This run uses the ASAP7 PDK with modified .lib files. The gates' delay, capacitance and power values were changed, so the results differ from those of the original ASAP7. The other PDK files (.lef, .gds, wire RC) are unchanged.

===== src/rtl/io_map_pkg.sv =====
// -----------------------------------------------------------------------------
// io_map_pkg
// Shared I/O address map for the CPU memory-mapped load/store path. Imported
// by the address decoder and by io_read_return so both agree on the map.
//   - address constants (11-bit word addresses)
//   - region_e : where a load is served from
//   - state_e  : io_read_return FSM states
//   - decode_region() : rd_addr -> region
// -----------------------------------------------------------------------------
package io_map_pkg;

  localparam int          ADDR_W          = 11;
  localparam int          MEM_BIT         = 10;      // addr[10]=0 selects data RAM
  localparam logic [10:0] ADDR_LED        = 11'h401;
  localparam logic [10:0] ADDR_SWITCH     = 11'h402;
  localparam logic [10:0] ADDR_BUTTON     = 11'h403;
  localparam logic [10:0] ADDR_SEG        = 11'h404;
  localparam logic [10:0] ADDR_UART       = 11'h405;
  localparam logic [2:0]  ADDR_VGA_PREFIX = 3'b101;  // 0x5xx
  localparam int          SYNC_STAGES     = 2;

  typedef enum logic [2:0] {
    REG_MEM,
    REG_SWITCH,
    REG_BUTTON,
    REG_UART,
    REG_BAD
  } region_e;

  typedef enum logic [1:0] {
    ST_IDLE,
    ST_FETCH,
    ST_UART_WAIT
  } state_e;

  // Anything not readable (LED, SEG, VGA, unmapped) falls into REG_BAD.
  function automatic region_e decode_region(input logic [ADDR_W-1:0] addr);
    region_e region;
    if (!addr[MEM_BIT]) begin
      region = REG_MEM;
    end else begin
      case (addr)
        ADDR_SWITCH: region = REG_SWITCH;
        ADDR_BUTTON: region = REG_BUTTON;
        ADDR_UART:   region = REG_UART;
        default:     region = REG_BAD;
      endcase
    end
    return region;
  endfunction

endpackage


===== src/rtl/io_sync.sv =====
// -----------------------------------------------------------------------------
// io_sync
// Multi-flop synchronizer for slow asynchronous levels (switches, buttons).
// Parameters: WIDTH (bits), DEPTH (flop stages, >= 1).
// Ports:
//   clk      in   system clock
//   rst      in   asynchronous active-high reset, clears all stages
//   data_in  in   WIDTH  raw asynchronous levels
//   data_out out  WIDTH  synchronized levels, DEPTH cycles behind
// -----------------------------------------------------------------------------
module io_sync #(
  parameter int WIDTH = 1,
  parameter int DEPTH = 2
) (
  input  logic             clk,
  input  logic             rst,
  input  logic [WIDTH-1:0] data_in,
  output logic [WIDTH-1:0] data_out
);

  logic [DEPTH-1:0][WIDTH-1:0] stages_q;
  logic [DEPTH-1:0][WIDTH-1:0] stages_d;

  always_comb begin
    stages_d[0] = data_in;
    for (int i = 1; i < DEPTH; i++) begin
      stages_d[i] = stages_q[i-1];
    end
  end

  // NOTE: sequential state uses non-blocking assignments so every stage
  // samples the previous stage's old value on the same edge.
  always_ff @(posedge clk or posedge rst) begin
    if (rst) begin
      stages_q <= '0;
    end else begin
      stages_q <= stages_d;
    end
  end

  assign data_out = stages_q[DEPTH-1];

endmodule


===== src/rtl/io_read_return.sv =====
// -----------------------------------------------------------------------------
// io_read_return
// Read-return responder for the CPU load path. Accepts a one-cycle load
// request, collects the word from data RAM, switches, buttons or the UART
// receiver, and returns one registered word. Stalls the CPU while busy and
// flags reads of write-only/unmapped locations (and UART timeouts).
//
// Optional feature macro: IO_READ_TIMEOUT_EN
//   defined   : UART_WAIT has a wait counter; after TIMEOUT cycles the read
//               returns 0 with rd_err=1.
//   undefined : UART_WAIT waits indefinitely; no counter exists.
//
// Parameters: DATA_W (32), SW_W (16), BTN_W (5), TIMEOUT (1023, >= 1)
// Ports:
//   clk           in   system clock
//   rst           in   asynchronous active-high reset
//   rd_req        in   load request pulse
//   rd_addr       in   11-bit word address
//   mem_rdata     in   RAM data, valid one cycle after the address
//   switch_in     in   raw switch levels
//   button_in     in   raw button levels
//   uart_rx_data  in   received byte
//   uart_rx_valid in   received byte available (level)
//   uart_rx_ack   out  pops the UART byte (pulse, same cycle as rd_valid)
//   rd_valid      out  rd_data valid pulse
//   rd_data       out  returned word, holds between responses
//   rd_err        out  error qualifier of rd_valid
//   stall         out  CPU hold (combinational)
// -----------------------------------------------------------------------------
module io_read_return
  import io_map_pkg::*;
#(
  parameter int DATA_W  = 32,
  parameter int SW_W    = 16,
  parameter int BTN_W   = 5,
  parameter int TIMEOUT = 1023
) (
  input  logic              clk,
  input  logic              rst,
  input  logic              rd_req,
  input  logic [10:0]       rd_addr,
  input  logic [DATA_W-1:0] mem_rdata,
  input  logic [SW_W-1:0]   switch_in,
  input  logic [BTN_W-1:0]  button_in,
  input  logic [7:0]        uart_rx_data,
  input  logic              uart_rx_valid,
  output logic              uart_rx_ack,
  output logic              rd_valid,
  output logic [DATA_W-1:0] rd_data,
  output logic              rd_err,
  output logic              stall
);

  if (TIMEOUT < 1) begin : g_bad_timeout
    $error("io_read_return: TIMEOUT must be at least 1");
  end

  state_e            state_q,    state_d;
  region_e           region_q,   region_d;
  logic              rd_valid_q, rd_valid_d;
  logic              rd_err_q,   rd_err_d;
  logic              ack_q,      ack_d;
  logic [DATA_W-1:0] rd_data_q,  rd_data_d;
  logic [SW_W-1:0]   sw_sync;
  logic [BTN_W-1:0]  btn_sync;
  region_e           req_region;

`ifdef IO_READ_TIMEOUT_EN
  localparam int CNT_W = $clog2(TIMEOUT + 1);
  logic [CNT_W-1:0] cnt_q, cnt_d;
`endif

  io_sync #(.WIDTH(SW_W), .DEPTH(SYNC_STAGES)) u_sync_sw (
    .clk      (clk),
    .rst      (rst),
    .data_in  (switch_in),
    .data_out (sw_sync)
  );

  io_sync #(.WIDTH(BTN_W), .DEPTH(SYNC_STAGES)) u_sync_btn (
    .clk      (clk),
    .rst      (rst),
    .data_in  (button_in),
    .data_out (btn_sync)
  );

  assign req_region = decode_region(rd_addr);

  // NOTE: every always_comb output gets a default first so no path leaves a
  // signal unassigned, which would otherwise infer a latch.
  always_comb begin
    state_d    = state_q;
    region_d   = region_q;
    rd_valid_d = 1'b0;
    rd_err_d   = 1'b0;
    ack_d      = 1'b0;
    rd_data_d  = rd_data_q;
`ifdef IO_READ_TIMEOUT_EN
    cnt_d      = cnt_q;
`endif

    case (state_q)
      ST_IDLE: begin
        if (rd_req) begin
          region_d = req_region;
          if (req_region == REG_UART) begin
            state_d = ST_UART_WAIT;
`ifdef IO_READ_TIMEOUT_EN
            cnt_d   = '0;
`endif
          end else begin
            state_d = ST_FETCH;
          end
        end
      end

      // RAM data is valid this cycle (one after the address); the other
      // sources are simply sampled here too.
      ST_FETCH: begin
        rd_valid_d = 1'b1;
        state_d    = ST_IDLE;
        case (region_q)
          REG_MEM:    rd_data_d = mem_rdata;
          REG_SWITCH: rd_data_d = DATA_W'(sw_sync);
          REG_BUTTON: rd_data_d = DATA_W'(btn_sync);
          default: begin
            rd_data_d = '0;
            rd_err_d  = 1'b1;
          end
        endcase
      end

      // Incoming data is checked before the timeout so a byte arriving in the
      // expiry cycle is still returned without error.
      ST_UART_WAIT: begin
        if (uart_rx_valid) begin
          rd_data_d  = DATA_W'(uart_rx_data);
          rd_valid_d = 1'b1;
          ack_d      = 1'b1;
          state_d    = ST_IDLE;
        end
`ifdef IO_READ_TIMEOUT_EN
        else if (cnt_q == CNT_W'(TIMEOUT)) begin
          rd_data_d  = '0;
          rd_valid_d = 1'b1;
          rd_err_d   = 1'b1;
          state_d    = ST_IDLE;
        end else begin
          // Saturates at TIMEOUT: the branch above fires before any wrap.
          cnt_d = cnt_q + CNT_W'(1);
        end
`endif
      end

      default: state_d = ST_IDLE;
    endcase
  end

  always_ff @(posedge clk or posedge rst) begin
    if (rst) begin
      state_q    <= ST_IDLE;
      region_q   <= REG_MEM;
      rd_valid_q <= 1'b0;
      rd_err_q   <= 1'b0;
      ack_q      <= 1'b0;
      rd_data_q  <= '0;
`ifdef IO_READ_TIMEOUT_EN
      cnt_q      <= '0;
`endif
    end else begin
      state_q    <= state_d;
      region_q   <= region_d;
      rd_valid_q <= rd_valid_d;
      rd_err_q   <= rd_err_d;
      ack_q      <= ack_d;
      rd_data_q  <= rd_data_d;
`ifdef IO_READ_TIMEOUT_EN
      cnt_q      <= cnt_d;
`endif
    end
  end

  assign rd_valid    = rd_valid_q;
  assign rd_err      = rd_err_q;
  assign uart_rx_ack = ack_q;
  assign rd_data     = rd_data_q;
  // Drops in the rd_valid cycle because the FSM is back in IDLE by then.
  assign stall       = (state_q == ST_IDLE && rd_req) || (state_q != ST_IDLE);

endmodule


===== config.mk =====
export PLATFORM = asap7
export DESIGN_NAME = io_read_return
export DESIGN_NICKNAME = d
export VERILOG_FILES = /design/src/rtl/io_map_pkg.sv /design/src/rtl/io_sync.sv /design/src/rtl/io_read_return.sv
export SDC_FILE = /design/constraint.sdc
export NUM_CORES = 1
export LEC_CHECK = 0
export BUFFER_PORTS_ARGS = -buffer_cell BUFx2_ASAP7_75t_R
export CORE_UTILIZATION = 46
export CORNER = TC
export CTS_BUF_LIST = BUFx8_ASAP7_75t_R
export DETAILED_ROUTE_END_ITERATION = 6
export GPL_TIMING_DRIVEN = 0
export PLACE_DENSITY = 0.72
export SYNTH_ARGS = -nofsm -noshare
export SYNTH_HDL_FRONTEND = slang
export SYNTH_HIERARCHICAL = 1
export SYNTH_MINIMUM_KEEP_SIZE = 0
export SYNTH_SLANG_ARGS = --single-unit
export TC_NLDM_LIB_FILES = /design/modified/asap7sc7p5t_AO_RVT_TT_nldm_211120.lib /design/modified/asap7sc7p5t_INVBUF_RVT_TT_nldm_220122.lib /design/modified/asap7sc7p5t_OA_RVT_TT_nldm_211120.lib /design/modified/asap7sc7p5t_SIMPLE_RVT_TT_nldm_211120.lib /design/modified/asap7sc7p5t_SEQ_RVT_TT_nldm_220123.lib

===== constraint.sdc =====
# times in ps, capacitances in fF
create_clock -name clk -period 560 [get_ports clk]
set_clock_uncertainty 5 [all_clocks]
set_input_delay 0 -clock clk [delete_from_list [all_inputs] [get_ports clk]]
set_output_delay 0 -clock clk [all_outputs]
set_load 5 [all_outputs]

===== asap7_excerpts/config.mk =====
# Some lines of asap7/config.mk
# The design's config.mk overrides what is set with ?=.
export DONT_USE_CELLS          = *x1p*_ASAP7* *xp*_ASAP7*
export DONT_USE_CELLS          += SDF* ICG*
export IO_PLACER_H             ?= M4
export IO_PLACER_V             ?= M5
export MIN_ROUTING_LAYER       ?= M2
export MIN_CLK_ROUTING_LAYER   ?= M4
export MAX_ROUTING_LAYER       ?= M7

===== asap7_excerpts/tech.lef =====
# Some lines of asap7/lef/asap7_tech_1x_201209.lef
LAYER M1
  TYPE ROUTING ;
  DIRECTION VERTICAL ;
  PITCH 0.036 ;
  WIDTH 0.018 ;
END M1
LAYER M2
  TYPE ROUTING ;
  DIRECTION HORIZONTAL ;
  WIDTH 0.018 ;
  PITCH 0.045 0.036 ;
END M2
LAYER M3
  TYPE ROUTING ;
  DIRECTION VERTICAL ;
  PITCH 0.036 ;
  WIDTH 0.018 ;
END M3
LAYER M4
  TYPE ROUTING ;
  DIRECTION HORIZONTAL ;
  PITCH 0.048 ;
  WIDTH 0.024 ;
END M4
LAYER M5
  TYPE ROUTING ;
  DIRECTION VERTICAL ;
  PITCH 0.048 ;
  WIDTH 0.024 ;
END M5
LAYER M6
  TYPE ROUTING ;
  DIRECTION HORIZONTAL ;
  PITCH 0.064 ;
  WIDTH 0.032 ;
END M6
LAYER M7
  TYPE ROUTING ;
  DIRECTION VERTICAL ;
  PITCH 0.064 ;
  WIDTH 0.032 ;
  TYPE ROUTING ;
  DIRECTION VERTICAL ;
END M7
# Some lines of asap7/lef/asap7sc7p5t_28_R_1x_220121a.lef
SITE asap7sc7p5t
  CLASS CORE ;
  SIZE 0.054 BY 0.270 ;
END asap7sc7p5t

===== asap7_excerpts/setRC.tcl =====
# Some lines of asap7/setRC.tcl
# Resistance in kohm and capacitance in fF, per um of wire. Final timing uses extracted values instead.
set_layer_rc -layer M2 -resistance 4.62311E-02 -capacitance 1.84542E-01
set_layer_rc -layer M3 -resistance 3.63251E-02 -capacitance 1.53955E-01
set_layer_rc -layer M4 -resistance 2.03083E-02 -capacitance 1.89434E-01
set_layer_rc -layer M5 -resistance 1.93005E-02 -capacitance 1.71593E-01
set_layer_rc -layer M6 -resistance 1.18619E-02 -capacitance 1.76146E-01
set_layer_rc -layer M7 -resistance 1.25311E-02 -capacitance 1.47030E-01
set_wire_rc -signal -resistance 3.23151E-02 -capacitance 1.73323E-01
set_wire_rc -clock -resistance 5.13971E-02 -capacitance 1.44549E-01

===== asap7_excerpts/modified/cells.lib =====
/* modified .lib (not the original values) */
/* Excerpt of the modified library that the flow read. Cells: for some kinds of gate, the type with
   the most instances after synthesis of the first run. It also covers part of the worst setup path
   after synthesis of the first run. Delay tables are given for some arcs of that path, cut to the
   rows and columns near its slews and loads. Of an arc's conditions, only those that set its delay
   on the path are kept. The other tables are samples, cut to their first index points. Units and
   nominal conditions, the same in each file, are given once. Other cells, attributes and tables are
   omitted. */
/* /design/modified/asap7sc7p5t_AO_RVT_TT_nldm_211120.lib (modified) */
library (asap7sc7p5t_AO_RVT_TT_nldm_211120) {
  delay_model : table_lookup;
  capacitive_load_unit (1,ff);
  leakage_power_unit : "1pW";
  time_unit : "1ps";
  voltage_unit : "1V";
  input_threshold_pct_fall : 50;
  input_threshold_pct_rise : 50;
  nom_voltage : 0.7;
  output_threshold_pct_fall : 50;
  output_threshold_pct_rise : 50;
  slew_lower_threshold_pct_fall : 10;
  slew_lower_threshold_pct_rise : 10;
  slew_upper_threshold_pct_fall : 90;
  slew_upper_threshold_pct_rise : 90;
  lu_table_template (delay_template_7x7_x1) {
    variable_1 : input_net_transition;
    variable_2 : total_output_net_capacitance;
  }
  power_lut_template (power_template_7x7_x1) {
    variable_1 : input_transition_time;
    variable_2 : total_output_net_capacitance;
  }
  cell (AO222x2_ASAP7_75t_R) {
    area : 0.17496;
    pin (Y) {
      direction : output;
      function : "(A1 * A2) + (B1 * B2) + (C1 * C2)";
      max_capacitance : 92.16;
      timing () {
        related_pin : "B1";
        timing_sense : positive_unate;
        timing_type : combinational;
        when : "(A1 * !A2 * B2 * !C1 * !C2)";
        cell_rise (delay_template_7x7_x1) {
          index_1 ("5, 10");
          index_2 ("1.44, 2.88");
          values ( \
            "28.5849, 33.0918", \
            "30.2751, 34.7753" \
          );
        }
      }
    }
    pin (A1) {
      direction : input;
      capacitance : 0.569877;
    }
    pin (A2) {
      direction : input;
      capacitance : 0.535253;
    }
    pin (B1) {
      direction : input;
      capacitance : 0.566174;
    }
    pin (B2) {
      direction : input;
      capacitance : 0.519008;
    }
    pin (C1) {
      direction : input;
      capacitance : 0.61271;
    }
    pin (C2) {
      direction : input;
      capacitance : 0.567618;
    }
  }
  cell (AO22x2_ASAP7_75t_R) {
    area : 0.1458;
    leakage_power () {
      value : 395.094;
    }
    pin (Y) {
      direction : output;
      function : "(A1 * A2) + (B1 * B2)";
      max_capacitance : 92.16;
      internal_power () {
        related_pin : "B2";
        when : "(!A1 * !A2 * B1)";
        rise_power (power_template_7x7_x1) {
          index_1 ("5, 10, 20");
          index_2 ("1.44, 2.88");
          values ( \
            "0.149942, 0.15727", \
            "0.146445, 0.153276", \
            "0.138348, 0.145023" \
          );
        }
      }
    }
    pin (A1) {
      direction : input;
      capacitance : 0.530602;
    }
    pin (A2) {
      direction : input;
      capacitance : 0.581025;
    }
    pin (B1) {
      direction : input;
      capacitance : 0.567953;
    }
    pin (B2) {
      direction : input;
      capacitance : 0.608287;
    }
  }
}
/* /design/modified/asap7sc7p5t_INVBUF_RVT_TT_nldm_220122.lib (modified) */
library (asap7sc7p5t_INVBUF_RVT_TT_nldm_211120) {
  lu_table_template (delay_template_7x7_x1) {
    variable_1 : input_net_transition;
    variable_2 : total_output_net_capacitance;
  }
  power_lut_template (power_template_7x7_x1) {
    variable_1 : input_transition_time;
    variable_2 : total_output_net_capacitance;
  }
  cell (BUFx2_ASAP7_75t_R) {
    area : 0.0729;
    leakage_power () {
      value : 225.103;
    }
    pin (Y) {
      direction : output;
      function : "A";
      max_capacitance : 92.16;
    }
    pin (A) {
      direction : input;
      capacitance : 0.55565;
    }
  }
  cell (BUFx6f_ASAP7_75t_R) {
    area : 0.1458;
    pin (Y) {
      direction : output;
      function : "A";
      max_capacitance : 184.32;
      timing () {
        related_pin : "A";
        timing_sense : positive_unate;
        timing_type : combinational;
        cell_rise (delay_template_7x7_x1) {
          index_1 ("20, 40, 80");
          index_2 ("2.88, 5.76");
          values ( \
            "13.8079, 15.4925", \
            "17.2972, 19.0335", \
            "22.0551, 23.8729" \
          );
        }
      }
    }
    pin (A) {
      direction : input;
      capacitance : 1.25098;
    }
  }
  cell (INVx4_ASAP7_75t_R) {
    area : 0.08748;
    leakage_power () {
      value : 288.535;
    }
    pin (Y) {
      direction : output;
      function : "!A";
      max_capacitance : 184.32;
      timing () {
        related_pin : "A";
        timing_sense : negative_unate;
        timing_type : combinational;
        cell_rise (delay_template_7x7_x1) {
          index_1 ("40, 80");
          index_2 ("2.88, 5.76");
          values ( \
            "16.9094, 22.8333", \
            "22.7502, 30.8691" \
          );
        }
      }
      internal_power () {
        related_pin : "A";
        rise_power (power_template_7x7_x1) {
          index_1 ("5, 10, 20");
          index_2 ("2.88, 5.76, 11.52");
          values ( \
            "0.348311, 0.357388, 0.369399", \
            "0.333863, 0.342294, 0.345286", \
            "0.329618, 0.338115, 0.353527" \
          );
        }
      }
    }
    pin (A) {
      direction : input;
      capacitance : 2.1729;
    }
  }
}
/* /design/modified/asap7sc7p5t_OA_RVT_TT_nldm_211120.lib (modified) */
library (asap7sc7p5t_OA_RVT_TT_nldm_211120) {
  lu_table_template (delay_template_7x7_x1) {
    variable_1 : input_net_transition;
    variable_2 : total_output_net_capacitance;
  }
  cell (OA211x2_ASAP7_75t_R) {
    area : 0.11664;
    leakage_power () {
      value : 335.906;
    }
    pin (Y) {
      direction : output;
      function : "(A1 * B * C) + (A2 * B * C)";
      max_capacitance : 92.16;
      timing () {
        related_pin : "A1";
        timing_sense : positive_unate;
        timing_type : combinational;
        cell_rise (delay_template_7x7_x1) {
          index_1 ("5, 10");
          index_2 ("1.44, 2.88, 5.76");
          values ( \
            "30.7381, 35.6299, 43.7972", \
            "32.3844, 37.2823, 45.44" \
          );
        }
      }
    }
    pin (A1) {
      direction : input;
      capacitance : 0.536901;
    }
    pin (A2) {
      direction : input;
      capacitance : 0.568599;
    }
    pin (B) {
      direction : input;
      capacitance : 0.433193;
    }
    pin (C) {
      direction : input;
      capacitance : 0.444899;
    }
  }
}
/* /design/modified/asap7sc7p5t_SIMPLE_RVT_TT_nldm_211120.lib (modified) */
library (asap7sc7p5t_SIMPLE_RVT_TT_nldm_211120) {
  lu_table_template (delay_template_7x7_x1) {
    variable_1 : input_net_transition;
    variable_2 : total_output_net_capacitance;
  }
  cell (AND2x4_ASAP7_75t_R) {
    area : 0.1458;
    pin (Y) {
      direction : output;
      function : "(A * B)";
      max_capacitance : 184.32;
      timing () {
        related_pin : "B";
        timing_sense : positive_unate;
        timing_type : combinational;
        cell_rise (delay_template_7x7_x1) {
          index_1 ("20, 40");
          index_2 ("2.88, 5.76, 11.52");
          values ( \
            "29.2214, 33.6852, 41.5358", \
            "35.3407, 39.9164, 47.8927" \
          );
        }
      }
    }
    pin (A) {
      direction : input;
      capacitance : 1.03305;
    }
    pin (B) {
      direction : input;
      capacitance : 0.996281;
    }
  }
  cell (AND4x1_ASAP7_75t_R) {
    area : 0.10206;
    leakage_power () {
      value : 110.553;
    }
    pin (Y) {
      direction : output;
      function : "(A * B * C * D)";
      max_capacitance : 46.08;
    }
    pin (A) {
      direction : input;
      capacitance : 0.600566;
    }
    pin (B) {
      direction : input;
      capacitance : 0.558046;
    }
    pin (C) {
      direction : input;
      capacitance : 0.554797;
    }
    pin (D) {
      direction : input;
      capacitance : 0.573457;
    }
  }
  cell (AND4x2_ASAP7_75t_R) {
    area : 0.11664;
    pin (Y) {
      direction : output;
      function : "(A * B * C * D)";
      max_capacitance : 92.16;
      timing () {
        related_pin : "D";
        timing_sense : positive_unate;
        timing_type : combinational;
        cell_rise (delay_template_7x7_x1) {
          index_1 ("10, 20, 40");
          index_2 ("2.88, 5.76");
          values ( \
            "51.9081, 61.4907", \
            "53.8954, 63.4828", \
            "57.3309, 66.913" \
          );
        }
      }
    }
    pin (A) {
      direction : input;
      capacitance : 0.600043;
    }
    pin (B) {
      direction : input;
      capacitance : 0.556667;
    }
    pin (C) {
      direction : input;
      capacitance : 0.55417;
    }
    pin (D) {
      direction : input;
      capacitance : 0.571474;
    }
  }
  cell (NAND2x1_ASAP7_75t_R) {
    area : 0.08748;
    leakage_power () {
      value : 111.307;
    }
    pin (Y) {
      direction : output;
      function : "(!A) + (!B)";
      max_capacitance : 46.08;
      timing () {
        related_pin : "A";
        timing_sense : negative_unate;
        timing_type : combinational;
        cell_rise (delay_template_7x7_x1) {
          index_1 ("5, 10, 20");
          index_2 ("0.72, 1.44");
          values ( \
            "10.6884, 13.7415", \
            "12.4553, 15.6086", \
            "16.2232, 19.3171" \
          );
        }
      }
    }
    pin (A) {
      direction : input;
      capacitance : 0.871361;
    }
    pin (B) {
      direction : input;
      capacitance : 0.871491;
    }
  }
  cell (NOR2x1_ASAP7_75t_R) {
    area : 0.08748;
    leakage_power () {
      value : 122.274;
    }
    pin (Y) {
      direction : output;
      function : "(!A * !B)";
      max_capacitance : 46.08;
      timing () {
        related_pin : "A";
        timing_sense : negative_unate;
        timing_type : combinational;
        cell_rise (delay_template_7x7_x1) {
          index_1 ("5, 10");
          index_2 ("0.72, 1.44");
          values ( \
            "11.3003, 14.7164", \
            "13.1311, 16.5741" \
          );
        }
      }
    }
    pin (A) {
      direction : input;
      capacitance : 1.04141;
    }
    pin (B) {
      direction : input;
      capacitance : 1.05787;
    }
  }
  cell (OR4x1_ASAP7_75t_R) {
    area : 0.10206;
    leakage_power () {
      value : 170.548;
    }
    pin (Y) {
      direction : output;
      function : "(A) + (B) + (C) + (D)";
      max_capacitance : 46.08;
      timing () {
        related_pin : "A";
        timing_sense : positive_unate;
        timing_type : combinational;
        cell_rise (delay_template_7x7_x1) {
          index_1 ("5, 10, 20");
          index_2 ("0.72, 1.44");
          values ( \
            "13.9014, 17.0591", \
            "15.6471, 18.7899", \
            "18.6495, 21.7941" \
          );
        }
      }
    }
    pin (A) {
      direction : input;
      capacitance : 0.518672;
    }
    pin (B) {
      direction : input;
      capacitance : 0.480114;
    }
    pin (C) {
      direction : input;
      capacitance : 0.476566;
    }
    pin (D) {
      direction : input;
      capacitance : 0.493492;
    }
  }
  cell (TIEHIx1_ASAP7_75t_R) {
    area : 0.04374;
    leakage_power () {
      value : 1.01713;
    }
    pin (H) {
      direction : output;
      function : "1";
    }
  }
}
/* /design/modified/asap7sc7p5t_SEQ_RVT_TT_nldm_220123.lib (modified) */
library (asap7sc7p5t_SEQ_RVT_TT_nldm_220123) {
  lu_table_template (delay_template_7x7) {
    variable_1 : input_net_transition;
    variable_2 : total_output_net_capacitance;
  }
  power_lut_template (passive_power_template_7x1) {
    variable_1 : input_transition_time;
  }
  cell (DFFASRHQNx1_ASAP7_75t_R) {
    area : 0.37908;
    leakage_power () {
      value : 458.802;
    }
    pin (QN) {
      direction : output;
      function : "IQN";
      max_capacitance : 46.08;
      timing () {
        related_pin : "CLK";
        timing_sense : non_unate;
        timing_type : rising_edge;
        cell_fall (delay_template_7x7) {
          index_1 ("5, 10, 20");
          index_2 ("1.44, 2.88, 5.76");
          values ( \
            "51.7384, 59.8223, 71.7743", \
            "53.2735, 61.3614, 73.3133", \
            "56.263, 64.3525, 76.3066" \
          );
        }
      }
    }
    pin (CLK) {
      direction : input;
      capacitance : 0.546221;
      internal_power () {
        when : "(!D * !RESETN * !SETN * !QN)";
        rise_power (passive_power_template_7x1) {
          index_1 ("5, 10, 20");
          values ( \
            "0.202931, 0.200722, 0.197013" \
          );
        }
      }
    }
    pin (D) {
      direction : input;
      capacitance : 0.662781;
    }
    pin (RESETN) {
      direction : input;
      capacitance : 0.872952;
    }
    pin (SETN) {
      direction : input;
      capacitance : 1.27375;
    }
    ff (IQN,IQNN) {
      clear : "!SETN";
      clocked_on : "CLK";
      next_state : "!D";
      preset : "!RESETN";
    }
  }
}

# results with the modified .lib
* Cells and area after synthesis of the first run, for the excerpt's cell types
** Instances and area
- DFFASRHQNx1 :: count 82, area of all instances 31.085 sq um
- INVx4 :: count 45, area of all instances 3.937 sq um
- AND4x1 :: count 21, area of all instances 2.143 sq um
- AO22x2 :: count 17, area of all instances 2.479 sq um
- OR4x1 :: count 9, area of all instances 0.919 sq um
- AO222x2 :: count 8, area of all instances 1.400 sq um
- BUFx2 :: count 7, area of all instances 0.510 sq um
- OA211x2 :: count 4, area of all instances 0.467 sq um
- NOR2x1 :: count 3, area of all instances 0.262 sq um
- TIEHIx1 :: count 3, area of all instances 0.131 sq um
- AND4x2 :: count 2, area of all instances 0.233 sq um
- NAND2x1 :: count 2, area of all instances 0.175 sq um
- AND2x4 :: count 1, area of all instances 0.146 sq um
- BUFx6f :: count 1, area of all instances 0.146 sq um
- other types (16) :: count 80, area of all instances 5.730 sq um
- total :: count 285, area of all instances 49.762 sq um

* Cell delays on the worst setup path before layout of the first run
No wires, ideal clock.
** Start of the path
- Path type :: register to register
- Clock arrival at the launching flip-flop :: 0.0 ps
** Arcs
- DFFASRHQNx1 :: timing arc CLK->QN, edge in and out rise->fall, input transition 0.0 ps, load capacitance 5.63 fF, cell delay 69.7 ps
- INVx4 :: timing arc A->Y, edge in and out fall->rise, input transition 49.5 ps, load capacitance 2.97 fF, cell delay 18.5 ps
- AND2x4 :: timing arc B->Y, edge in and out rise->rise, input transition 21.0 ps, load capacitance 6.65 fF, cell delay 35.2 ps
- AND4x2 :: timing arc D->Y, edge in and out rise->rise, input transition 25.5 ps, load capacitance 4.14 fF, cell delay 59.0 ps
- BUFx6f :: timing arc A->Y, edge in and out rise->rise, input transition 36.6 ps, load capacitance 5.64 fF, cell delay 18.4 ps
- AO222x2 :: timing arc B1->Y, edge in and out rise->rise, input transition 9.4 ps, load capacitance 0.66 fF, cell delay 27.6 ps
** End of the path
- Arrival time :: 228.4 ps
- Required time :: 535.3 ps
- Slack :: 306.9 ps

# results with the modified .lib
==> results.py, run 1 <==
metrics = {
    "outcome": {
        "status": "finished, final reports clean",
    },
    "synth": {
        "seq_area_frac_synth": 0.625,
        "synth_area_sq_um": 49.8,
        "yosys.area.top_type_share": 0.625,
        "yosys_warnings": 34,
        "yosys.area_share.xor_xnor": 0,
        "async_flop_share": 1.00,
        "synth_comb_area_leader": "buffers and inverters",
        "synth-seq-cells": 82,
        "synth.largest_area_cell": "DFFASRHQNx1",
        "synth_commonest_cells": "82 x DFFASRHQNx1, 45 x INVx4, 44 x INVx1",
        "syn_inst": 285,
        "post-synth-top-count-cell": "DFFASRHQNx1",
        "ys_types": 30,
        "avgSynthCellArea_sq_um": 0.175,
        "synth_simple_gate_area_frac": 0.103,
        "synth_adder_area_share": 0,
        "synth_top_flop_cell": "DFFASRHQNx1",
        "synth_compound_area_frac": 0.129,
        "synth.area.top_cells": "DFFASRHQNx1 62%, INVx4 7.9%, AO22x2 5.0%, AND4x1 4.3%, INVx1 3.9%",
    },
    "worst_setup_path": {
        "critical_path.cell_chain": "INVx4 -> AND2x4 -> AND4x2 -> BUFx3 -> AO22x2 -> BUFx2",
        "worst_setup_path_start_kind": "register",
        "cp_top_family": "simple AND/OR/NAND/NOR gates",
        "crit_buf_inv": 3,
        "worst_ep_arrival_time_ps": 304,
        "worstPathMaxFanout": 10,
        "required_ps": 577,
        "cpPeakStageDelay_ps": 75,
        "critPathCaptureType": "register",
        "slowest_stage": "DFFASRHQNx1",
        "crit_type": "register to register",
    },
    "clock_tree": {
        "clk_latency_ps": 37,
        "postCtsResizedCells": 0,
        "clk_pin_slew_ps": 13,
        "clk_path_buf_depth": 2,
        "cts_tree": "done",
        "cts_root_buf": "BUFx8",
        "h-tree-depth": 3,
        "cts_buffers": 9,
        "clock_sinks": 82,
        "postCtsSetupBuffers": 0,
    },
    "placed_design": {
        "dpl_cell_area_sq_um": 63.9,
        "dp_slack_ps": 287,
        "portBuffers": 111,
        "place_congestion": 0.534,
        "hpwl_um": 730,
        "dpl.cell_count": 552,
    },
    "global_route": {
        "grt_first_pass_wirelength_um": 1730,
        "grt_pass1_vias": 3883,
        "grtUsageTotal": 0.0881,
        "overflow": 0,
        "grt_max_degree": 33,
    },
    "routing": {
        "drc_errors": 0,
        "wl_um": 1100,
        "via_per_inst": 5.51,
        "drt_iter0_markers": 44,
        "antenna_left": 0,
        "wl_per_cell_um": 1.53,
        "first_pass_iters": 4,
        "vias": 3966,
    },
    "sta": {
        "max_freq_mhz": 3480,
        "rsz0062_at_grt": "false",
        "worstMarginPinSlew_ps": 106,
        "min_period_over_period": 0.513,
        "hold_ws_ps": 0.107,
        "finalHoldViolations": 0,
        "drv_slew": 0,
        "setup_slack_ps": 273,
        "tns_ps": 0,
        "setup_viol": 0,
        "min_period_ps": 287,
        "max_slew_margin": 0.668,
    },
    "die": {
        "initial_core_util": 0.468,
        "die_y_um": 12.4,
        "die_x_um": 12.4,
        "dieArea_sq_um": 154,
        "ioPinCount": 112,
        "core.rowCount": 38,
        "core-area_sq_um": 106,
    },
    "final_layout": {
        "diodes": 0,
        "design_area_sq_um": 77.0,
        "drive_above_1_share": 0.584,
        "syn_to_final_growth_pct": 54.8,
        "nNetsFinal": 715,
        "stdcell_count": 720,
        "final_util": 0.724,
    },
    "pwr": {
        "p_leak_nw": 86.3,
        "combinationalPowerShare": 0.292,
        "finalPower_mw": 0.324,
        "power_density_nw_per_um2": 4200,
        "irDropWorstVdd_mv": 2.31,
        "switching_share": 0.413,
        "internal-power_mw": 0.190,
        "clkPwrFrac": 0.330,
        "p_seq_frac": 0.379,
        "switchingPower_mw": 0.134,
    },
    "worst_hold_path": {
        "min_path_type": "input pin to register",
    },
    "flow_run": {
        "drv_cap": 0,
    },
}
-- routing by layer --
metal | wire length (um) | GRT usage
M7 | 0 | 0
M6 | 0 | 0
M5 | 75 | 0.0482
M4 | 120 | 0.0268
M3 | 560 | 0.183
M2 | 344 | 0.177
-- worst paths after layout --
check                      depth (start not counted)                      to  slack (ps)                    from
setup / recovery                                   6             rd_data[18]         273              state_q[0]
hold / removal                                     4             rd_data[22]         0.1           mem_rdata[22]
setup reg to reg                                   6             rd_data[18]         273              state_q[0]
hold reg to reg                                    1  u_sync_btn/data_out[2]          43  u_sync_btn/stages_d[7]
max in group asynchronous                          5              rd_data[2]         477                     rst
min in group asynchronous                          5  u_sync_btn/stages_d[8]         0.7                     rst
-- worst register-to-register path, stage by stage (launching register included) --
cell         delay (ps)
DFFASRHQNx1          75
INVx4                21
AND2x4               38
AND4x2               68
BUFx3                26
AO22x2               27
BUFx2                13
-- flip-flops by register name, summed over array words and instances (netlist names) --
signal / count
rd_data: 32
u_sync_sw/data_out: 16
u_sync_sw/stages_d: 16
u_sync_btn/data_out: 5
u_sync_btn/stages_d: 5
region_q: 3
state_q: 2
rd_err: 1
rd_valid: 1
uart_rx_ack: 1
-- power groups by stage --
stage	registers, mW	logic [mW]	clock network [mW]
3_3_place_gp	0.124	0.0776	0
5_1_grt	0.123	0.0993	0.114
3_5_place_dp	0.125	0.0791	0
4_1_cts	0.123	0.0902	0.108
6_report	0.123	0.0944	0.107
2_1_floorplan	0.124	0.0574	0
-- logic make-up (layout without fill, tap and decap cells) --
kind of cell           after synthesis  in the layout
other                                3             82
AO/OA/AOI/OAI                       46             46
AND/OR/NAND/NOR                     51             51
flip-flops                          82             82
buffers and inverters              103            383
-- what timing repair did --
action	4_1_cts	5_1_grt
setup endpoints to repair	0	0
hold endpoints to repair	108	20
hold buffers	114	38
-- final cells by class --
cell class	instances	area (sq um)
inverter	92	6.07
tap	76	2.22
clock inverter	7	0.525
tie	82	3.59
buffer	11	0.948
sequential	82	31.1
timing repair buffer	264	19.5
clock buffer	9	1.57
fill	507	29.3
multi-input combinational	97	11.5
-- cell usage in the layout, fill, tap and decap left out --
cell type and instances:
AND2x2 3, AND2x4 1, AND3x1 4, AND4x1 21, AND4x2 2, AND5x1 2, AO21x1 4, AO222x2 8
AO22x1 8, AO22x2 17, AOI21x1 1, BUFx16f 1, BUFx2 270, BUFx3 2, BUFx5 1, BUFx6f 1
BUFx8 9, DFFASRHQNx1 82, INVx1 45, INVx2 3, INVx3 3, INVx4 47, INVx6 1, NAND2x1 2
NOR2x1 3, NOR2x2 1, OA211x2 4, OA22x2 2, OAI21x1 1, OAI22x1 1, OR3x1 3, OR4x1 9
TIEHIx1 82
Power figures use the tool's default switching activity.
==> run 2, diff against run 1 <==
--- a/config.mk
+++ b/config.mk
@@ -11,7 +11,7 @@
 export CTS_BUF_LIST = BUFx8_ASAP7_75t_R
 export DETAILED_ROUTE_END_ITERATION = 6
 export GPL_TIMING_DRIVEN = 0
-export PLACE_DENSITY = 0.72
+export PLACE_DENSITY = 0.74
 export SYNTH_ARGS = -nofsm -noshare
 export SYNTH_HDL_FRONTEND = slang
 export SYNTH_HIERARCHICAL = 1
==> constraint.sdc (replaced) <==
# times in ps, capacitances in fF
create_clock -name clk -period 245 [get_ports clk]
set_clock_uncertainty 5 [all_clocks]
set_input_delay 0 -clock clk [delete_from_list [all_inputs] [get_ports clk]]
set_output_delay 0 -clock clk [all_outputs]
set_load 5 [all_outputs]
# results with the modified .lib
==> run 2 against run 1 <==
Register-to-register slack worse by 270 ps. Core utilization is 0.89 points higher. Die area unchanged. Critical path depth is 3 lower. Maximum frequency up 20%. Cell count up 1.4%. Wire length increased by 3.1%. Sequential power rose by 130%. Total power rose by 130%. Combinational power grew 130%. Sequential share of layout area fell by 0.49 points. Via count grew 1.7%. Critical path type unchanged. Critical endpoint is now rd_data[9].
==> results.py, run 2 (synthesized netlist as in run 1, its figures left out) <==
metrics = {
    "outcome": {
        "status": "finished, final reports clean",
    },
    "worst_hold_path": {
        "worstHoldPathCells": 3,
        "hold_start": "uart_rx_data[4]",
        "min_to": "rd_data[4]",
        "min_path_type": "input pin to register",
    },
    "global_route": {
        "grt_max_degree": 33,
        "grtUsageTotal": 0.0862,
        "grt_pass1_vias": 3915,
        "overflow": 0,
        "grt_first_pass_wirelength_um": 1690,
    },
    "final_layout": {
        "multi_input_area_sq_um": 11.5,
        "largest_reg_flops": 32,
        "diodes": 0,
        "nNetsFinal": 725,
        "design_area_sq_um": 78.0,
        "drive_above_1_share": 0.593,
        "layout_common_cells": "274 x BUFx2, 82 x DFFASRHQNx1, 82 x TIEHIx1, 45 x INVx4, 43 x INVx1",
        "final_util": 0.733,
        "syn_to_final_growth_pct": 56.7,
        "register_area_sq_um": 31.1,
        "fill_cells": 468,
        "layout_commonest_cell": "BUFx2",
    },
    "clock_tree": {
        "cts_buffers": 9,
        "clk_latency_ps": 38,
        "cts_tree": "done",
        "clock_sinks": 82,
        "cts_root_buf": "BUFx8",
        "h-tree-depth": 3,
        "clk_path_buf_depth": 2,
        "clk_pin_slew_ps": 13,
    },
    "worst_setup_path": {
        "crit_type": "register to register",
        "cp_top_family": "flip-flops",
        "cp_num_cells": 3,
        "r2r-end": "rd_data[9]",
        "critPathCaptureType": "register",
        "slowest_stage": "DFFASRHQNx1",
        "worstPathMaxFanout": 10,
        "worst_ep_arrival_time_ps": 256,
        "worst_setup_path_start_kind": "register",
        "required_ps": 261,
        "timing.reg2reg.worst_path_depth": 3,
        "r2r_slack_ps": 5,
        "crit_buf_inv": 1,
        "reg2reg_from": "region_q[0]",
        "cpPeakStageDelay_ps": 74,
        "critical_path.cell_chain": "INVx3 -> AND4x2 -> AO222x2",
    },
    "die": {
        "dieArea_sq_um": 154,
        "die_x_um": 12.4,
        "core-area_sq_um": 106,
        "die_y_um": 12.4,
        "initial_core_util": 0.468,
        "core.rowCount": 38,
        "ioPinCount": 112,
    },
    "pwr": {
        "p_leak_nw": 88.3,
        "irDropWorstVdd_mv": 5.23,
        "power_density_nw_per_um2": 9670,
    },
    "sta": {
        "setup_viol": 0,
        "drv_slew": 0,
        "hold_ws_ps": 0.854,
        "setup_slack_ps": 5.00,
        "finalHoldViolations": 0,
        "worstMarginPinSlew_ps": 100,
        "rsz0062_at_grt": "true",
        "min_period_ps": 240,
        "min_period_over_period": 0.980,
        "max_slew_margin": 0.687,
        "max_freq_mhz": 4170,
    },
    "routing": {
        "first_pass_iters": 4,
        "wl_per_cell_um": 1.55,
        "antenna_left": 0,
        "via_per_inst": 5.53,
        "drc_errors": 0,
        "wl_um": 1130,
        "drt_iter0_markers": 97,
        "vias": 4035,
    },
    "flow_run": {
        "drv_cap": 0,
    },
    "placed_design": {
        "portBuffers": 111,
        "hpwl_um": 690,
        "dp_slack_ps": -25.9,
        "place_congestion": 0.544,
        "dpl_cell_area_sq_um": 63.9,
    },
}
==> run 2: how the worst max path moves through the flow <==
stage	start	endpoint	slack, ps
final	region_q[0]	rd_data[9]	5
after global routing	state_q[0]	rd_data[27]	-0.8
after CTS	region_q[0]	rd_data[8]	2
after detailed placement	state_q[0]	rd_data[8]	-26
after global placement	state_q[0]	rd_data[22]	-25
after floorplan	state_q[0]	rd_data[10]	-8
==> run 2: layer usage <==
metal  GRT usage  vias to the layer above  routed length, um  part of all wire
M7             0                        -                  0                 0
M1             -                     1577                  -                 -
M3         0.182                      269                585              0.52
M2         0.171                     2121                358              0.32
M6             0                        0                  0                 0
M5        0.0367                        0                 65             0.057
M4        0.0345                       68                125              0.11
==> run 2: final cells by class <==
type / instances / share of cell area
clock buffer: 9 / 0.0202
tap: 76 / 0.0284
tie: 82 / 0.0460
multi-input combinational: 97 / 0.148
clock inverter: 7 / 0.00823
timing repair buffer: 274 / 0.260
sequential: 82 / 0.399
inverter: 92 / 0.0780
buffer: 11 / 0.0122
==> run 2: where the power goes <==
| group | internal, mW | switching [mW] |
|---|---|---|
| logic | 0.0828 | 0.135 |
| clock network | 0.0936 | 0.162 |
| registers | 0.262 | 0.0176 |
==> run 2: worst reg2reg max path, stage delays in order, from the launching register on <==
cell and delay [ps]:
DFFASRHQNx1 74, INVx3 33, AND4x2 69, AO222x2 42
==> run 2: repair_timing <==
item / 4_1_cts / 5_1_grt
hold buffers: 115 / 41
endpoints found under the hold margin: 108 / 21
setup buffers: 5 / 1
pin swaps: 2 / 1
setup endpoints to repair: 24 / 9
resized for setup: 0 / 1
==> run 2: through the flow <==
step	std cells	TNS, ps	power (mW)
after global placement	551	-499	0.462
final	730	0	0.754
after CTS	688	0	0.743
after floorplan	364	-114	0.414
after detailed placement	552	-522	0.464
after global routing	730	-1.13	0.780
==> run 3, diff against run 2 <==
--- a/config.mk
+++ b/config.mk
@@ -5,13 +5,15 @@
 export SDC_FILE = /design/constraint.sdc
 export NUM_CORES = 1
 export LEC_CHECK = 0
+export ABC_AREA = 1
 export BUFFER_PORTS_ARGS = -buffer_cell BUFx2_ASAP7_75t_R
 export CORE_UTILIZATION = 46
 export CORNER = TC
 export CTS_BUF_LIST = BUFx8_ASAP7_75t_R
 export DETAILED_ROUTE_END_ITERATION = 6
 export GPL_TIMING_DRIVEN = 0
-export PLACE_DENSITY = 0.74
+export PLACE_DENSITY = 0.73
+export SLEW_MARGIN = 25
 export SYNTH_ARGS = -nofsm -noshare
 export SYNTH_HDL_FRONTEND = slang
 export SYNTH_HIERARCHICAL = 1
# results with the modified .lib
==> run 3 against run 2 <==
Die area is 14% higher. Critical path type unchanged. Worst setup slack better by 5.3 ps. Register-to-register slack better by 5 ps. Critical path depth is 2 higher. Highest routed layer unchanged. Via count is 6.5% higher. Sequential share of layout area is 3.9 points lower. Synthesized cell count is 33% higher. Clock power is 9.0% lower. Worst hold slack worse by 0.059 ps. Design area is 11% higher.
==> results.py, run 3 <==
metrics = {
    "sta": {
        "rsz0062_at_grt": "false",
        "min_period_over_period": 0.958,
        "min_period_ps": 235,
        "max_freq_mhz": 4260,
        "setup_viol": 0,
        "max_slew_margin": 0.729,
        "setup_slack_ps": 10.3,
        "tns_ps": 0,
        "drv_slew": 0,
        "finalHoldViolations": 0,
        "worstMarginPinSlew_ps": 86.7,
    },
    "worst_setup_path": {
        "critical_path.cell_chain": "INVx1 -> OR3x1 -> BUFx3 -> BUFx6f -> OAI22x1",
        "crit_type": "register to register",
        "cp_top_family": "buffers and inverters",
        "slowest_stage": "DFFASRHQNx1",
        "worstPathMaxFanout": 10,
        "cpPeakStageDelay_ps": 61,
        "worst_ep_arrival_time_ps": 246,
        "critPathCaptureType": "register",
        "crit_buf_inv": 3,
        "worst_setup_path_start_kind": "register",
        "required_ps": 257,
    },
    "pwr": {
        "irDropWorstVdd_mv": 5.24,
        "finalPower_mw": 0.780,
        "p_seq_frac": 0.368,
        "clkPwrFrac": 0.298,
        "switching_share": 0.439,
        "p_leak_nw": 96.2,
        "internal-power_mw": 0.437,
        "combinationalPowerShare": 0.333,
        "power_density_nw_per_um2": 9010,
        "switchingPower_mw": 0.342,
    },
    "synth": {
        "post-synth-top-count-cell": "INVx1",
        "avgSynthCellArea_sq_um": 0.153,
        "yosys.area.top_type_share": 0.536,
        "ys_types": 21,
        "seq_area_frac_synth": 0.536,
        "syn_inst": 379,
        "synth.largest_area_cell": "DFFASRHQNx1",
        "synth_commonest_cells": "90 x INVx1, 82 x DFFASRHQNx1, 46 x INVx4",
        "synth_top_flop_cell": "DFFASRHQNx1",
        "synth_area_sq_um": 58.0,
        "async_flop_share": 1.00,
        "synth.area.top_cells": "DFFASRHQNx1 54%, INVx4 6.9%, INVx1 6.8%, OAI22x1 6.0%, NAND2x2 5.8%",
        "yosys_warnings": 34,
        "synth-seq-cells": 82,
    },
    "final_layout": {
        "largest_reg_flops": 32,
        "drive_above_1_share": 0.501,
        "nNetsFinal": 823,
        "layout_commonest_cell": "BUFx2",
        "layout_common_cells": "272 x BUFx2, 90 x INVx1, 82 x DFFASRHQNx1, 82 x TIEHIx1, 46 x INVx4",
        "syn_to_final_growth_pct": 49.2,
        "stdcell_count": 833,
        "diodes": 0,
        "final_util": 0.699,
    },
    "placed_design": {
        "portBuffers": 111,
        "dp_slack_ps": -1.56,
        "hpwl_um": 757,
        "place_congestion": 0.529,
        "dpl.cell_count": 653,
    },
    "global_route": {
        "grt_max_degree": 33,
        "grt_pass1_vias": 4224,
        "grt_first_pass_wirelength_um": 1850,
        "overflow": 0,
        "grtUsageTotal": 0.0807,
    },
    "die": {
        "die_y_um": 13.2,
        "core-area_sq_um": 124,
        "dieArea_sq_um": 175,
        "ioPinCount": 112,
        "core.rowCount": 41,
        "initial_core_util": 0.469,
        "die_x_um": 13.2,
    },
    "clock_tree": {
        "cts_buffers": 9,
        "clk_path_buf_depth": 2,
        "cts_root_buf": "BUFx8",
        "h-tree-depth": 3,
        "clock_sinks": 82,
        "clk_latency_ps": 37,
        "cts_tree": "done",
        "clk_pin_slew_ps": 12,
    },
    "flow_run": {
        "drv_cap": 0,
    },
    "routing": {
        "wl_m4_um": 105,
        "antenna_left": 0,
        "vias": 4297,
        "drt_iter0_markers": 49,
        "top_layer_used": "M5",
        "first_pass_iters": 3,
        "wl_um": 1130,
        "drt-m2-wl_um": 379,
        "via_per_inst": 5.16,
        "dr_wl_m3_um": 588,
        "drc_errors": 0,
        "wl_per_cell_um": 1.36,
    },
    "worst_hold_path": {
        "min_path_type": "input pin to register",
    },
    "outcome": {
        "status": "finished, final reports clean",
    },
}
[run 3: changes by cell type in the layout (fill, tap and decap cells not counted), sizes merged, moves of 9 or more]
cell and change:
INV +46, OAI22 +23, NAND3 +13, OR4 -9
NAND2 +59, AO22 -25, AND4 -23, OAI21 +25
[run 3: routing by layer]
metal	global-route usage	up-vias
M7	0	-
M5	0.0352	0
M4	0.0270	63
M1	-	1739
M6	0	0
M2	0.165	2241
M3	0.170	254
[run 3: final cells by class]
class                   count  area [sq um]
clock buffers               9          1.57
plain buffers               8          1.21
flip-flops and latches     82          31.1
clock inverters             6         0.379
inverters                 139          8.16
tie cells                  82          3.59
fillers                   570          37.2
repair buffers            278          20.7
multi-input cells         147          17.4
well taps                  82          2.39
[run 3: logic make-up after synthesis]
kind of cell	synth area share
buffers and inverters	0.161
AND/OR/NAND/NOR	0.184
flip-flops	0.536
AO/OA/AOI/OAI	0.117
other	0.00226
[run 3: worst paths after layout]
kind,from,end,slack [ps],cells past startpoint
worst max-delay path,region_q[1],rd_data[23],10,5
worst min-delay path,mem_rdata[0],rd_data[0],0.8,5
worst max register to register,region_q[1],rd_data[23],10,5
worst min register to register,u_sync_sw/stages_d[28],u_sync_sw/data_out[12],44,1
max in group asynchronous,rst,rd_data[19],158,7
min in group asynchronous,rst,uart_rx_ack,9,5
[run 3: worst reg2reg max path: cells and delay by family, from the launching register on]
kind,cells,stage delay (ps)
buf+inv,3,85
flops,1,61
simple gates,1,44
compound gates,1,19
[run 3: power by group through the flow]
stage	sequential, mW	clock, mW	combinational [mW]
finish	0.287	0.233	0.260
global route	0.289	0.249	0.273
CTS	0.287	0.234	0.252
detailed placement	0.291	0	0.225
global placement	0.291	0	0.222
floorplan	0.289	0	0.173
[run 3: metrics by stage]
step / cell area (sq um) / hold WS (ps)
2_1_floorplan: 61.4 / -16.3
3_3_place_gp: 71.9 / -3.13
3_5_place_dp: 72.5 / -3.04
4_1_cts: 84.3 / -21.0
5_1_grt: 86.5 / 0.123
6_report: 86.5 / 0.795
[run 3: repair_timing]
action	CTS	global route
endpoints found under the hold margin	120	12
setup endpoints to repair	9	11
pin swaps	1	1
gates resized for setup	0	1
hold buffers	135	25
setup buffers	1	4
